## config.mk

```make
export PLATFORM = ihp-sg13g2
export DESIGN_NAME = fifo_param_thr
export DESIGN_NICKNAME = d
export VERILOG_FILES = /design/src/rtl/fifo_param_thr.sv
export SDC_FILE = /design/constraint.sdc
export NUM_CORES = 1
export LEC_CHECK = 0
export BUFFER_PORTS_ARGS = -buffer_cell sg13g2_buf_1
export CORE_MARGIN = 24
export CORE_UTILIZATION = 35
export DETAILED_ROUTE_END_ITERATION = 10
export SETUP_SLACK_MARGIN = 0.15
export SYNTH_ARGS = -nofsm -noshare
export SYNTH_HDL_FRONTEND = slang
export SYNTH_SLANG_ARGS = --single-unit
```

## constraint.sdc

```tcl
create_clock -name clk -period 1.4 [get_ports clk]
set_input_delay 0.28 -clock clk [delete_from_list [all_inputs] [get_ports clk]]
set_output_delay 0.28 -clock clk [all_outputs]
set_load 0.1 [all_outputs]
```

## src/rtl/fifo_param_thr.sv

```systemverilog
// Synchronous FIFO with runtime-programmable almost-full/almost-empty thresholds
// and sticky overflow/underflow error flags.
module fifo_param_thr #(
  parameter int unsigned DATA_WIDTH = 8,
  parameter int unsigned ADDR_WIDTH = 3
) (
  input  logic                  clk,
  input  logic                  rst,
  input  logic                  wr_en,
  input  logic                  rd_en,
  input  logic [DATA_WIDTH-1:0] data_in,
  input  logic [ADDR_WIDTH:0]   af_thr,
  input  logic [ADDR_WIDTH:0]   ae_thr,
  input  logic                  err_clr,
  output logic [DATA_WIDTH-1:0] data_out,
  output logic                  valid_out,
  output logic [ADDR_WIDTH:0]   fifo_count,
  output logic                  empty,
  output logic                  full,
  output logic                  almost_full,
  output logic                  almost_empty,
  output logic                  overflow,
  output logic                  underflow
);

  localparam int unsigned DEPTH = 1 << ADDR_WIDTH;
  localparam int unsigned CW    = ADDR_WIDTH + 1;

  logic [DATA_WIDTH-1:0] mem [DEPTH];
  logic [ADDR_WIDTH-1:0] wr_ptr;
  logic [ADDR_WIDTH-1:0] rd_ptr;

  logic is_empty_c;
  logic is_full_c;
  logic pop_ok_c;
  logic push_ok_c;
  logic ovf_set_c;
  logic unf_set_c;

  // Acceptance: a pop frees a slot, so a full FIFO can take a push in the same cycle.
  always_comb begin
    is_empty_c = (fifo_count == CW'(0));
    is_full_c  = (fifo_count == CW'(DEPTH));
    pop_ok_c   = rd_en && !is_empty_c;
    push_ok_c  = wr_en && (!is_full_c || pop_ok_c);
    ovf_set_c  = wr_en && is_full_c && !rd_en;
    unf_set_c  = rd_en && is_empty_c;
  end

  // Status flags follow the current occupancy and thresholds.
  always_comb begin
    empty        = is_empty_c;
    full         = is_full_c;
    almost_full  = (fifo_count >= af_thr);
    almost_empty = (fifo_count <= ae_thr);
  end

  // Storage array is intentionally left out of reset.
  always_ff @(posedge clk) begin
    if (!rst && push_ok_c) begin
      mem[wr_ptr] <= data_in;
    end
  end

  always_ff @(posedge clk) begin
    if (rst) begin
      wr_ptr     <= '0;
      rd_ptr     <= '0;
      fifo_count <= '0;
      data_out   <= '0;
      valid_out  <= 1'b0;
    end else begin
      valid_out <= pop_ok_c;
      if (push_ok_c) begin
        wr_ptr <= wr_ptr + ADDR_WIDTH'(1);
      end
      if (pop_ok_c) begin
        data_out <= mem[rd_ptr];
        rd_ptr   <= rd_ptr + ADDR_WIDTH'(1);
      end
      if (push_ok_c && !pop_ok_c) begin
        fifo_count <= fifo_count + CW'(1);
      end else if (pop_ok_c && !push_ok_c) begin
        fifo_count <= fifo_count - CW'(1);
      end
    end
  end

  // Sticky errors: a new error in the clear cycle keeps the flag set.
  always_ff @(posedge clk) begin
    if (rst) begin
      overflow  <= 1'b0;
      underflow <= 1'b0;
    end else begin
      if (ovf_set_c) begin
        overflow <= 1'b1;
      end else if (err_clr) begin
        overflow <= 1'b0;
      end
      if (unf_set_c) begin
        underflow <= 1'b1;
      end else if (err_clr) begin
        underflow <= 1'b0;
      end
    end
  end

endmodule

```

==> Yosys cells after proc, flatten, opt, wreduce, memory -nomap -nowiden <==
Memory sizes are Yosys's and may differ from the RTL's. A register that Yosys moved wholly into a read port is not among the register bits.
Cells that the tools add are included.
{ "op_classes": {"add_sub_neg": 4, "n_lt_le_gt_ge": 2, "eq_ne": 1, "n_mux": 7, "reduce_logical": 19} }
{ "op_table": {"columns": ["operator", "n"], "rows": [
  ["1-bit logical AND", 8],
  ["4-bit 2-to-1 mux", 2],
  ["3-bit by 1-bit adder with 3-bit output, second input constant", 2],
  ["1-bit logical NOT", 6],
  ["2-bit nonzero test", 3],
  ["1-bit 2-to-1 mux", 5],
  ["4-bit by 1-bit adder with 4-bit output, second input constant", 1],
  ["4-bit == test, second input constant", 1],
  ["4-bit greater-or-equal comparator", 1],
  ["4-bit less-or-equal comparator", 1],
  ["4-bit logical NOT", 1],
  ["4-bit by 1-bit subtractor with 4-bit output, second input constant", 1],
  ["1-bit logical OR", 1]
]} }
{ "totals": {"reg_bits": 13, "mem_bits_rw": 64, "in_bits": 21, "word_cells": 40, "memories": 1} }
{ "mem_list": {"columns": ["name", "words", "word_bits", "read_ports", "rd_clocked_by_memory_dff", "wr", "line_no", "source"], "rows": [
  ["mem", 8, 8, 1, 1, 1, "29", "logic [DATA_WIDTH-1:0] mem [DEPTH];"]
]} }

==> Longest topological paths before layout <==
Gate-level depths: netlist of run 1.
{ "logic_depth": {"ltp_word": 9, "depth_mapped": 7} }

==> Least setup slack after synthesis of run 1 <==
No wires, ideal clock.
{ "synth_timing": {"kind": "register to register", "from": "reg fifo_count[3]", "to": "reg fifo_count[0]", "setup_ns": 0.119, "arrival_time_ns": 1.994, "required_time_ns": 1.281, "setup_slack_ns": -0.714, "stages_incl_launch_ff": 5, "path_buffers": 0, "period_less_slack_ns": 2.114, "path_cell_list": "dfrbpq_1 > nand2b_2 > nor3_1 > o21ai_1 > a21o_1"} }
{ "synth_via": {"word_cells_on_any_way": 13, "classes_between": "eq/ne (1); mux (1); reduce/logical (11)"} }
{ "synth_lines": {"columns": ["item", "line_no", "source"], "rows": [
  ["start, declared", "17", "output logic [ADDR_WIDTH:0] fifo_count,"],
  ["start signal, assigned", "82", "fifo_count <= fifo_count + CW'(1);"],
  ["start signal, assigned", "84", "fifo_count <= fifo_count - CW'(1);"],
  ["4-bit == test *", "43", "is_full_c = (fifo_count == CW'(DEPTH));"],
  ["named net full", "19", "output logic full,"],
  ["1-bit logical NOT *", "45", "push_ok_c = wr_en && (!is_full_c || pop_ok_c);"],
  ["1-bit logical OR *", "45", null],
  ["1-bit logical AND *", "45", null],
  ["1-bit logical NOT", "83", "end else if (pop_ok_c && !push_ok_c) begin"],
  ["1-bit logical AND", "83", null],
  ["2-bit nonzero test (no source line)", null, null]
]} }
The timed path passes the listed nets; every way through them passes the cells marked *.
A chain may end at the register's enable or synchronous reset.

==> Worst setup path after layout of run 1 <==
{ "layout_timing": {"from": "reg fifo_count[1]", "to": "out almost_empty"} }
{ "layout_via": {"elab_chain_len": 1} }
{ "layout_lines": {"columns": ["item", "line_no", "source"], "rows": [
  ["4-bit less-or-equal comparator", "55", "almost_empty = (fifo_count <= ae_thr);"],
  ["end, declared", "21", "output logic almost_empty,"]
]} }
No other way between the ends.

==> flow_results.org, run 1 <==
** Status
- The run finished, with violations left.
- The final reports fail on fanout limit.

** Setup path
- Length in cells of the worst reg-to-reg path :: 7
- STA classifies the critical path startpoint as a flip-flop.
- On the worst path, the slowest cell contributes a delay of ~200 ps.
- In this design, the critical path's most frequently occurring cell is sg13g2_buf_8.
- The worst register-to-register path begins at fifo_count[1].
- The worst setup path is captured at an output port.
- The endpoint identified for the worst register-to-register timing path is mem[6][0].
- Critical-path maximum fanout :: 5
- The critical path contains buffers and inverters numbering 2 combined.
- Setup slack on the worst reg-to-reg path comes out at 210 ps.
- On the critical path, the stage with the largest delay is an instance of sg13g2_dfrbpq_2.
- For the worst setup path, the data required time is 1120 ps.
- CP top delay family :: buffers and inverters
- Critical setup path kind :: flip-flop to output port
- STA puts the critical path data arrival time at 1050 ps.
- List of cells traversed by the critical path :: buf_8 -> nand2b_1 -> nand3b_1 -> a22oi_1 -> o21ai_1 -> buf_8

** Final layout
- In the final design database the tool counted roughly 510 nets.
- Share of post-route cells with drive strength above 1 :: 0.113
- The number of antenna diodes in the final layout is 0.
- The area growth from synthesis to layout is 27.6%.
- Share of the core filled with cells in the final layout :: 0.455

** Synthesis
- After synthesis, the mean cell area works out to 23.4 sq um.
- Number of storage elements in the synthesis netlist :: 85
- In this run the cell area of the synthesized design comes to ~7500 sq um.
- Yosys instantiated no cell more often than sg13g2_dfrbpq_1.
- The share of synthesized area in the top cell type comes to 0.557.
- Counting instances in the post-synthesis netlist gives the leading cell types as sg13g2_dfrbpq_1 (85), sg13g2_mux2_1 (65), sg13g2_a21oi_1 (23).
- Syn. warnings :: 1
- After synthesis, the netlist uses 32 different library cells.
- Number of standard cells after synthesis :: between 300 and 400
- Biggest area consumer among synthesized cells :: sg13g2_dfrbpq_1
- Top post-synthesis cells by area :: sg13g2_dfrbpq_1 (56%), sg13g2_mux2_1 (16%), sg13g2_mux4_1 (8.2%)
- Main synth FF type :: sg13g2_dfrbpq_1
- Proportion of synthesized chip area in sequential cells :: 0.557

** Detailed routing
- Post-detailed-route via-to-cell ratio :: 5.60
- Total vias in the final route :: between 2000 and 3000
- Dividing the detail-routed wire length by the instance count gives ~26 um.
- The first detailed-routing pass took 4 iterations.
- Residual DRC :: 0
- In this run, the number of DRC markers left after iteration 0 of detailed routing was about 190.
- Total wirelength of the detailed-routed design :: about 13 mm
- Remaining antenna violation count after routing :: 0

** Placement
- RD Place Congestion :: between 0.4 and 0.5
- Port bufs :: 39
- DP HPWL :: approximately 9.4 mm
- OpenSTA, run right after detailed placement, puts the worst setup slack at 120 ps.

** Timing
- Number of max-fanout violations in the final report :: 1
- Total negative slack for setup checks :: 0 ps
- Peak Freq :: approximately 750 MHz
- Final max-slew violation count :: 0
- After layout, the minimum clock period comes to between 1000 and 1500 ps.
- Crit path setup slack, layout :: approximately 73 ps
- Hold Slack :: 196 ps
- Setup repair after global routing could not meet its margin everywhere.
- The count of final hold-check violations came to 0.
- Final Setup Violations :: 0
- Worst Max-Slew Pin Slew :: 424 ps
- Across the routed clock network, the largest skew measured is approximately 16 ps.
- Period Utilization, post-route :: 0.948
- Measured against its own limit, the worst slew margin works out to 0.831.

** Clock network
- H-tree levels :: 4
- Root Buffer Master :: sg13g2_buf_8
- The clock drives 85 sinks.
- Number of buffers added to fix hold violations after cts :: 0
- Largest buffer count on any clock path :: 2
- Clk pin slew, worst setup/hold paths :: approximately 30 ps
- TritonCTS built the clock tree.
- The clock reaches the later pin of the worst-skew pair after about 300 ps.
- TritonCTS created 17 clock buffers.

** Min path
- Hold_sp :: rst
- Worst min-delay path class :: input pin to flip-flop
- Hold Path Stages :: 2
- The worst hold path terminates at wr_ptr[2].

** Floorplanning
- During I/O placement, the number of pins put on the boundary was 40.
- The die covers roughly 38000 sq um.
- The initialized floorplan defines 38 standard-cell rows.
- Die X-Extent :: approximately 190 um
- After floorplanning, the core was sized to cover approximately 21000 sq um.
- The initial utilization of the core area, before any placement, comes to 0.357.
- The floorplan step set the die height to 194 um.
- Taps Inserted :: 0

** Power and ir drop
- Internal power comes to between 5000 and 6000 uW.
- The share of total power dissipated in combinational logic is 0.118.
- The share of total power dissipated in sequential elements is 0.525.
- IR analysis of the VDD net gives a maximum drop of between 7 and 8 mV.
- Of the total power, the share spent switching nets is 0.184.
- In this run the power density over the cells is between 700 and 800 nW/um^2.
- Clock network power share :: 0.357
- P_sw :: roughly 1300 uW
- Cell leakage power :: between 0.7 and 0.8 uW

** Global route
- Global-route wire length before repair :: between 20 and 25 mm
- Number of antenna violations at the first check in global routing :: 0
- Vias in the first global route :: between 2000 and 3000
- Most utilized layer in the global route result :: Metal2
- Across every metal layer, demand over resource in global routing totals 0.0479.
- Leftover overflow at the end of global routing :: 0
- In the global route stage, Metal2 resource usage came out at 0.124.
- Largest net degree at the start of global routing :: 17
- Metal3 Track Usage GR :: 0.0731
- Metal4 track demand over resource in global routing :: 0.000480

** Run
- Across the run, the number of max-cap violations was 0.
-- worst max-delay path by stage --
stage / start / end / cells past startpoint
global route: fifo_count[1] / empty / 5
CTS: fifo_count[0] / almost_empty / 5
floorplan: fifo_count[1] / almost_full / 5
global placement: rd_en / mem[3][6] / 6
detailed placement: rd_en / mem[0][5] / 6
finish: fifo_count[1] / almost_empty / 6
-- through the flow --
stage	total power [uW]	cells	instance area, sq um
after floorplan	4430	404	8120
after global placement	4580	449	8420
after detailed placement	4600	449	8420
after CTS	7200	488	9370
after global routing	7400	497	9540
final	7170	497	9540
-- layout make-up --
| cell class | instances | area [sq um] |
|---|---|---|
| clock inverters | 11 | 59.9 |
| inverters | 6 | 34.5 |
| flip-flops and latches | 85 | 4170 |
| clock buffers | 21 | 778 |
| repair buffers | 86 | 911 |
| multi-input cells | 203 | 2970 |
| fillers | 1186 | 11400 |
| tie cells | 85 | 617 |
-- placed cells by master, fill, tap and decap left out, types with 2 or more instances in the layout --
cell type,synthesis,routed
sg13g2_tiehi,1,85
sg13g2_dfrbpq_1,85,81
sg13g2_mux2_1,65,65
sg13g2_buf_1,7,59
sg13g2_a21oi_1,23,23
sg13g2_o21ai_1,20,20
sg13g2_inv_1,6,16
sg13g2_mux4_1,16,16
sg13g2_buf_16,0,16
sg13g2_buf_8,2,15
sg13g2_nor2b_1,13,13
sg13g2_buf_2,4,12
sg13g2_nand2b_1,11,11
sg13g2_nor2_1,11,11
sg13g2_nand4_1,9,9
sg13g2_buf_4,12,5
sg13g2_a22oi_1,4,4
sg13g2_and2_1,4,4
sg13g2_nand3_1,4,4
sg13g2_dfrbpq_2,0,4
sg13g2_nand3b_1,3,3
sg13g2_nand2_1,3,3
sg13g2_or4_1,2,2
sg13g2_nor4_1,2,2
sg13g2_xor2_1,2,2
sg13g2_or3_1,2,2
-- worst reg2reg max path, stage by stage, from the launching register on --
cell and delay, ps:
sg13g2_dfrbpq_2 190, sg13g2_buf_1 100, sg13g2_buf_8 90, sg13g2_or4_1 200, sg13g2_buf_8 110, sg13g2_nand4_1 50, sg13g2_buf_4 150, sg13g2_mux2_1 180
-- power groups by stage --
stage          sequential (uW)  clock (uW)  combinational [uW]
4_1_cts                   3770        2600                 830
6_report                  3760        2560                 847
5_1_grt                   3790        2690                 917
2_1_floorplan             3890           0                 542
3_3_place_gp              3790           0                 788
3_5_place_dp              3800           0                 801
-- routing by layer --
layer,share of wire,wire length (um)
Metal3,0.42,5450
Metal2,0.57,7430
Metal5,0,0
Metal4,0.014,183
-- registers in the layout (all words and copies together), names as in the netlist --
signal / cells
fifo_count: 4
data_out: 8
wr_ptr: 3
rd_ptr: 3
underflow: 1
overflow: 1
mem: 64
valid_out: 1
-- kinds of logic after synthesis --
kind of cell / after synthesis / synth area share
and+or+nand+nor: 70 / 0.0898
DFF: 85 / 0.557
muxes: 81 / 0.239
AOI/OAI and AO/OA: 49 / 0.0616
other: 1 / 0.000971
xor gates and xnor gates: 3 / 0.00582
buffers and inverters: 31 / 0.0456
-- timing repair --
item                                    in CTS  in global routing
gates resized for setup                      9                 18
endpoints found under the setup margin       8                 71
setup buffers                                7                  9
pin swaps                                    3                  5
Power figures use the tool's default switching activity.
==> inputs of run 2 (changes only) <==
- CTS_BUF_LIST: default -> sg13g2_buf_8 sg13g2_buf_16
==> flow_results.org, run 2 (synthesized netlist as in run 1, its figures left out) <==
** Status
- Status :: finished, violations left (unchanged)
- Violations in the final reports :: fanout limit (unchanged)

** Timing
- The maximum clock rate is 754 MHz (unchanged).
- Number of max-fanout violations in the final report :: 1 (unchanged)
- The total setup violations reported at the end of the flow was 0 (unchanged).
- Hold Slack :: 196 ps (unchanged)
- The final period utilization is 0.948 (unchanged).
- The worst relative slew slack was 0.831 (unchanged).
- Crit path setup slack, layout :: 73.2 ps (unchanged)
- Clock skew :: 16.2 ps (was 16.1 ps)
- The clock period minus final worst setup slack was 1330 ps (unchanged).
- The final-report max-slew violation count came to 0 (unchanged).
- The count of final hold-check violations was 0 (unchanged).
- The actual transition at the worst max-transition pin was 424 ps (unchanged).
- RSZ-0062 raised after global routing :: true (unchanged)

** Setup path
- Critical-path maximum fanout :: 5 (unchanged)
- List of cells traversed by the critical path :: buf_8 -> nand2b_1 -> nand3b_1 -> a22oi_1 -> o21ai_1 -> buf_8 (unchanged)
- The cell with the largest stage delay on the worst path was sg13g2_dfrbpq_2 (unchanged).
- The required time at the endpoint of the critical path came to 1120 ps (about the same).
- CP top delay family :: buffers and inverters (unchanged)
- The kind of end point of the critical path is an output port (unchanged).
- The total buffers and inverters traversed by the critical path came to 2 (unchanged).
- The data arrival time of the critical path is 1050 ps (about the same).
- CP Launch Type :: flip-flop (unchanged)
- Most repeated library cell on the critical path :: sg13g2_buf_8 (unchanged)
- Crit-path max cell delay :: 200 ps (about the same)
- Critical setup path kind :: flip-flop to output port (unchanged)

** Clock network
- The clock input transition at the sequential cells of the worst setup and hold paths was 30 ps (about the same).
- Worst-skew pair later-pin latency :: 300 ps (about the same)
- Number of buffers added to fix hold violations after cts :: 0 (unchanged)
- The level count of the clock H-tree is 4 (unchanged).
- The maximum buffer depth of the clock tree is 2 (unchanged).
- CTS Buf Count :: 17 (unchanged)
- Clock Sink Count :: 85 (unchanged)
- The root buffer selected by CTS is sg13g2_buf_8 (unchanged).
- Clock tree from TritonCTS :: built (unchanged)

** Power and ir drop
- The share of total power in sequential cells is 0.527 (was 0.525).
- The total power divided by cell area was 750 nW/um^2 (was 751 nW/um^2).
- The part of the power in the clock network is 0.355 (was 0.357).
- The static leakage power came to 0.779 uW (about the same).
- Share of power burned in combinational logic :: 0.119 (was 0.118)
- Post-route total power :: 7150 uW (was 7170 uW)
- The switching share of power is 0.185 (was 0.184).
- P_int :: 5820 uW (was 5850 uW)
- P_sw :: 1320 uW (about the same)
- The highest ir drop seen on vdd was 5.12 mV (was 7.49 mV).

** Floorplanning
- The number of top-level pins is 40 (unchanged).
- Taps Inserted :: 0 (unchanged)
- Initial cell density of the core :: 0.357 (unchanged)
- The core outline area is 21000 sq um (unchanged).
- Row count :: 38 (unchanged)
- The area enclosed by the die boundary came to 37700 sq um (unchanged).
- The die outline height came to 194 um (unchanged).
- The horizontal die dimension is 194 um (unchanged).

** Final layout
- Share of post-route cells with drive strength above 1 :: 0.113 (unchanged)
- The final-stage net count came to 505 (unchanged).
- The final antenna diode count came to 0 (unchanged).
- The area growth from synthesis to layout was 27.5% (was 27.6%).
- Filler Cells Inserted :: 1188 (was 1186)
- The commonest non-fill, non-tap cell in the layout is sg13g2_tiehi (unchanged).
- The register name with the most flops is mem (unchanged).
- The register cell area after layout is 4170 sq um (unchanged).
- Top library cells by usage in the layout, fill and taps aside: sg13g2_tiehi (85), sg13g2_dfrbpq_1 (81), sg13g2_mux2_1 (65) (unchanged).
- The flip-flop count of the largest register after layout is 64 (unchanged).
- The total area of multi-input combinational cells was 2970 sq um (unchanged).
- Biggest registers after layout :: mem: 64 flops, data_out: 8 flops, fifo_count: 4 flops (unchanged)

** Global route
- Vias in the first global route :: 2952 (unchanged)
- The largest net degree at the start of global routing is 17 (unchanged).
- Number of antenna violations at the first check in global routing :: 0 (unchanged)
- The global route total overflow came to 0 (unchanged).
- All-layer global routing usage :: 0.0479 (unchanged)
- The wire length of the first global-routing pass came to 20.2 mm (unchanged).

** Detailed routing
- The detailed-router iteration count before antenna repair was 4 (unchanged).
- Total vias in the final route :: 2780 (was 2781)
- Iteration-0 DRC count of the detailed router :: 194 (unchanged)
- Total wirelength of the detailed-routed design :: 13.1 mm (about the same)
- The mean routed wirelength per cell came to 26.3 um (about the same).
- The number of vias per cell came to 5.59 (was 5.60).
- Residual DRC :: 0 (unchanged)
- Remaining antenna violation count after routing :: 0 (unchanged)

** Run
- Maximum capacitance violations :: 0 (unchanged)

** Placement
- The count of input and output buffers came to 39 (unchanged).
- The placed wire-length estimate came to 9.41 mm (unchanged).
- RD Place Congestion :: 0.466 (unchanged)
- Setup slack after placement :: 120 ps (unchanged)

** Min path
- Worst min-delay path class :: input pin to flip-flop (unchanged)
[run 2: cell count changes in the layout (fill, tap and decap cells not counted)]
cell,previous run,this run
sg13g2_buf_1,59,55
sg13g2_inv_1,16,20
[run 2: power by group through the flow]
stage	sequential (uW)	combinational [uW]	clock [uW]
floorplan	3890	542	0
global placement	3790	788	0
detailed placement	3800	801	0
CTS	3770	830	2580
global route	3790	917	2670
finish	3760	847	2540
[run 2: area by class of cell]
cell class,instances,area share
tie,85,0.0647
multi-input combinational,203,0.312
inverter,6,0.00361
clock buffer,17,0.0786
timing repair buffer,86,0.0955
sequential,85,0.437
clock inverter,15,0.00856
[run 2: path summary, 6_finish.rpt]
path | cells past startpoint | from | end | slack [ps]
hold / removal | 2 | rst | wr_ptr[2] | 200
setup reg to reg | 7 | fifo_count[1] | mem[6][0] | 210
hold reg to reg | 1 | mem[7][5] | mem[7][5] | 310
setup / recovery | 6 | fifo_count[1] | almost_empty | 70
[run 2: what timing repair did]
action,in CTS,in global routing
gates resized for setup,9,18
pin swaps,3,5
setup buffers,7,9
endpoints found under the setup margin,8,71
[run 2: routing by layer]
metal	GRT usage	vias up	wire length (um)
Metal3	0.0731	37	5450
Metal2	0.124	1232	7430
Metal5	0	-	0
Metal1	-	1511	-
Metal4	0.000480	0	183
[run 2: per-stage QoR]
step	instance area, sq um	instances	TNS (ps)	utilization
4_1_cts	9360	488	0	0.447
3_3_place_gp	8420	449	0	0.402
2_1_floorplan	8120	404	-554	-
6_report	9540	497	0	0.455
5_1_grt	9540	497	-68.5	0.455
3_5_place_dp	8420	449	0	0.402
==> inputs of run 3 (changes only) <==
- CTS_CLUSTER_SIZE: default -> 4
- clock period: 1.4 -> 1.55 ns (I/O delays scaled with it)
==> flow_results.org, run 3 (synthesized netlist as in run 1, its figures left out) <==
** Final layout
- Number of diodes added for antenna fixing :: 0 (unchanged)
- Biggest registers after layout :: mem: 64 flops, data_out: 8 flops, fifo_count: 4 flops (unchanged)
- The area growth from synthesis to layout came to 24.7% (was 27.5%).
- The number of filler cells placed in the layout is 1199 (was 1188).
- Share of post-route cells with drive strength above 1 :: 0.0885 (was 0.113)
- Top library cells by usage in the layout, fill and taps aside :: sg13g2_tiehi (85), sg13g2_dfrbpq_1 (81), sg13g2_mux2_1 (65) (unchanged)
- The total area of multi-input combinational cells is 2970 sq um (unchanged).
- Sequential cell area :: 4170 sq um (unchanged)
- Share of the core filled with cells in the final layout :: 0.445 (was 0.455)
- The register name with the most flops is mem (unchanged).
- Leading cell type in the layout, fill and taps excluded :: sg13g2_tiehi (unchanged)
- The flip-flop count of the largest register after layout is 64 (unchanged).
- Total number of nets in the final design :: 494 (was 505)

** Clock network
- The CTS buffer count was 17 (unchanged).
- The root buffer selected by CTS was sg13g2_buf_8 (unchanged).
- The clock tree from TritonCTS was built (unchanged).
- The clock insertion delay at the later pin of the skew report is 300 ps (about the same).
- The level count of the clock H-tree is 4 (unchanged).
- The CTS sink count came to 85 (unchanged).
- The maximum buffer depth of the clock tree came to 2 (unchanged).
- Clk pin slew, worst setup/hold paths :: 30 ps (about the same)

** Setup path
- The cell with the largest stage delay on the worst path is sg13g2_dfrbpq_2 (unchanged).
- List of cells traversed by the critical path :: buf_4 -> nand2b_1 -> o21ai_1 -> o21ai_1 -> buf_8 (was buf_8 -> nand2b_1 -> nand3b_1 -> a22oi_1 -> o21ai_1 -> buf_8)
- The largest stage delay on the critical path was 200 ps (about the same).
- The most used cell along the critical path is sg13g2_o21ai_1 (was sg13g2_buf_8).
- The maximum net fanout on the critical path came to 8 (was 5).
- Critical setup path kind :: flip-flop to output port (unchanged)
- The required time at the endpoint of the critical path came to 1240 ps (was 1120 ps).
- CP Launch Type :: flip-flop (unchanged)
- The kind of end point of the critical path is an output port (unchanged).
- The data arrival time of the critical path is 1020 ps (was 1050 ps).

** Placement
- Setup slack after placement :: -139 ps (was 120 ps)
- Port bufs :: 39 (unchanged)
- RD Place Congestion :: 0.446 (was 0.466)
- The placed wire-length estimate was 9.40 mm (was 9.41 mm).

** Detailed routing
- The number of antenna-violating nets in the routed design came to 0 (unchanged).
- Residual DRC :: 0 (unchanged)
- The Metal3 wire length came to 5.57 mm (was 5.45 mm).
- The number of vias per cell was 5.54 (was 5.59).
- The mean routed wirelength per cell was 25.7 um (was 26.3 um).
- Length of routed wiring on Metal2 :: 6.77 mm (was 7.43 mm)
- The DRC marker count from the first detailed-route iteration is 108 (was 194).
- First-pass detailed-route iteration total :: 4 (unchanged)
- Top layer used by detailed routing :: Metal5 (was Metal4)
- Total vias in the final route :: 2693 (was 2780)
- The Metal4 layer wire length in the routed design was 128 um (was 183 um).
- The final wirelength was 12.5 mm (was 13.1 mm).

** Global route
- Largest net degree at the start of global routing :: 17 (unchanged)
- The initial antenna violation count is 0 (unchanged).
- The via count of the first global-routing pass is 3000 (was 2952).
- The wire length of the first global-routing pass was 20.0 mm (was 20.2 mm).
- All-layer global routing usage :: 0.0478 (was 0.0479)
- Leftover overflow at the end of global routing :: 0 (unchanged)

** Timing
- Final max-slew violation count :: 0 (unchanged)
- The clock period could shrink to around 1300 ps.
- Final Setup Violations :: 0 (unchanged)
- Clock skew :: 13.7 ps (was 16.2 ps)
- RSZ-0062 raised after global routing :: true (unchanged)
- Number of hold violations in the final report :: 0 (unchanged)
- The worst relative slew slack came to 0.828 (was 0.831).
- The post-route worst hold slack came to 270 ps (was 196 ps).
- Period Utilization, post-route :: 0.855
- The final critical-path setup slack came to 225 ps (was 73.2 ps).
- Derived from the worst setup path, the maximum achievable clock frequency is 755 MHz.
- Worst Max-Slew Pin Slew :: 431 ps (was 424 ps)
- Number of max-fanout violations in the final report :: 1 (unchanged)

** Power and ir drop
- The highest ir drop seen on vdd came to 9.22 mV (was 5.12 mV).
- Cell leakage power :: 0.790 uW (was 0.779 uW)
- The total power divided by cell area came to 688 nW/um^2 (was 750 nW/um^2).

** Floorplanning
- The number of standard-cell rows in the floorplan is 38 (unchanged).
- The effective utilization at floorplan was 0.357 (unchanged).
- Die area :: 37700 sq um (unchanged)
- Taps Inserted :: 0 (unchanged)
- The core outline area came to 21000 sq um (unchanged).
- The number of top-level pins was 40 (unchanged).
- The horizontal die dimension was 194 um (unchanged).
- Die height :: 194 um (unchanged)

** Run
- The max-capacitance violation count came to 0 (unchanged).

** Status
- Status: finished, violations left (unchanged).
- Violations in the final reports :: fanout limit (unchanged)

** Min path
- The path class of the lowest-slack min-delay path is input pin to flip-flop (unchanged).
[run 3: final timing paths]
path | startpoint | end | slack (ps) | depth (start not counted)
min reg2reg | mem[0][2] | mem[0][2] | 320 | 1
max reg2reg | fifo_count[0] | data_out[0] | 320 | 6
max | fifo_count[3] | almost_full | 220 | 5
min | err_clr | underflow | 270 | 4
[run 3: metrics by stage]
step | total power, uW | TNS, ps | cell area [sq um] | instances
finish | 6420 | 0 | 9330 | 486
global route | 6630 | 0 | 9330 | 486
CTS | 6460 | 0 | 9300 | 485
detailed placement | 4160 | -2650 | 8340 | 445
global placement | 4140 | -2070 | 8340 | 445
floorplan | 4000 | -284 | 8120 | 404
[run 3: worst max-delay path: cells and delay by family (launching register included)]
| family | cells | cell delay (ps) |
|---|---|---|
| buffers and inverters | 2 | 260 |
| flip-flops | 1 | 200 |
| AO/OA/AOI/OAI | 2 | 190 |
| AND/OR/NAND/NOR | 1 | 80 |
[run 3: final cells by class]
type	count	area share
Clock buffer	17	0.0804
Clock inverter	15	0.00875
Inverter	6	0.00350
Multi-Input combinational cell	203	0.319
Sequential cell	85	0.447
Tie cell	85	0.0661
Timing Repair Buffer	75	0.0753
[run 3: per-layer routing]
layer,vias up,global-route usage
Metal4,2,0
Metal1,1482,-
Metal2,1175,0.119
Metal5,-,0
Metal3,34,0.0772
[run 3: repair_timing]
item                                    4_1_cts  5_1_grt
endpoints found under the hold margin         0        0
cloned                                        0        0
endpoints found under the setup margin       66        4
pin swaps                                     8        2
hold buffers                                  0        0
setup buffers                                 8        1
gates resized for setup                       2        3
[run 3: power by group]
group | switching [uW] | internal, uW | total [uW]
Clock | 714 | 1570 | 2290
Combinational | 380 | 351 | 732
Sequential | 90.3 | 3310 | 3400
Total | 1180 | 5230 | 6420
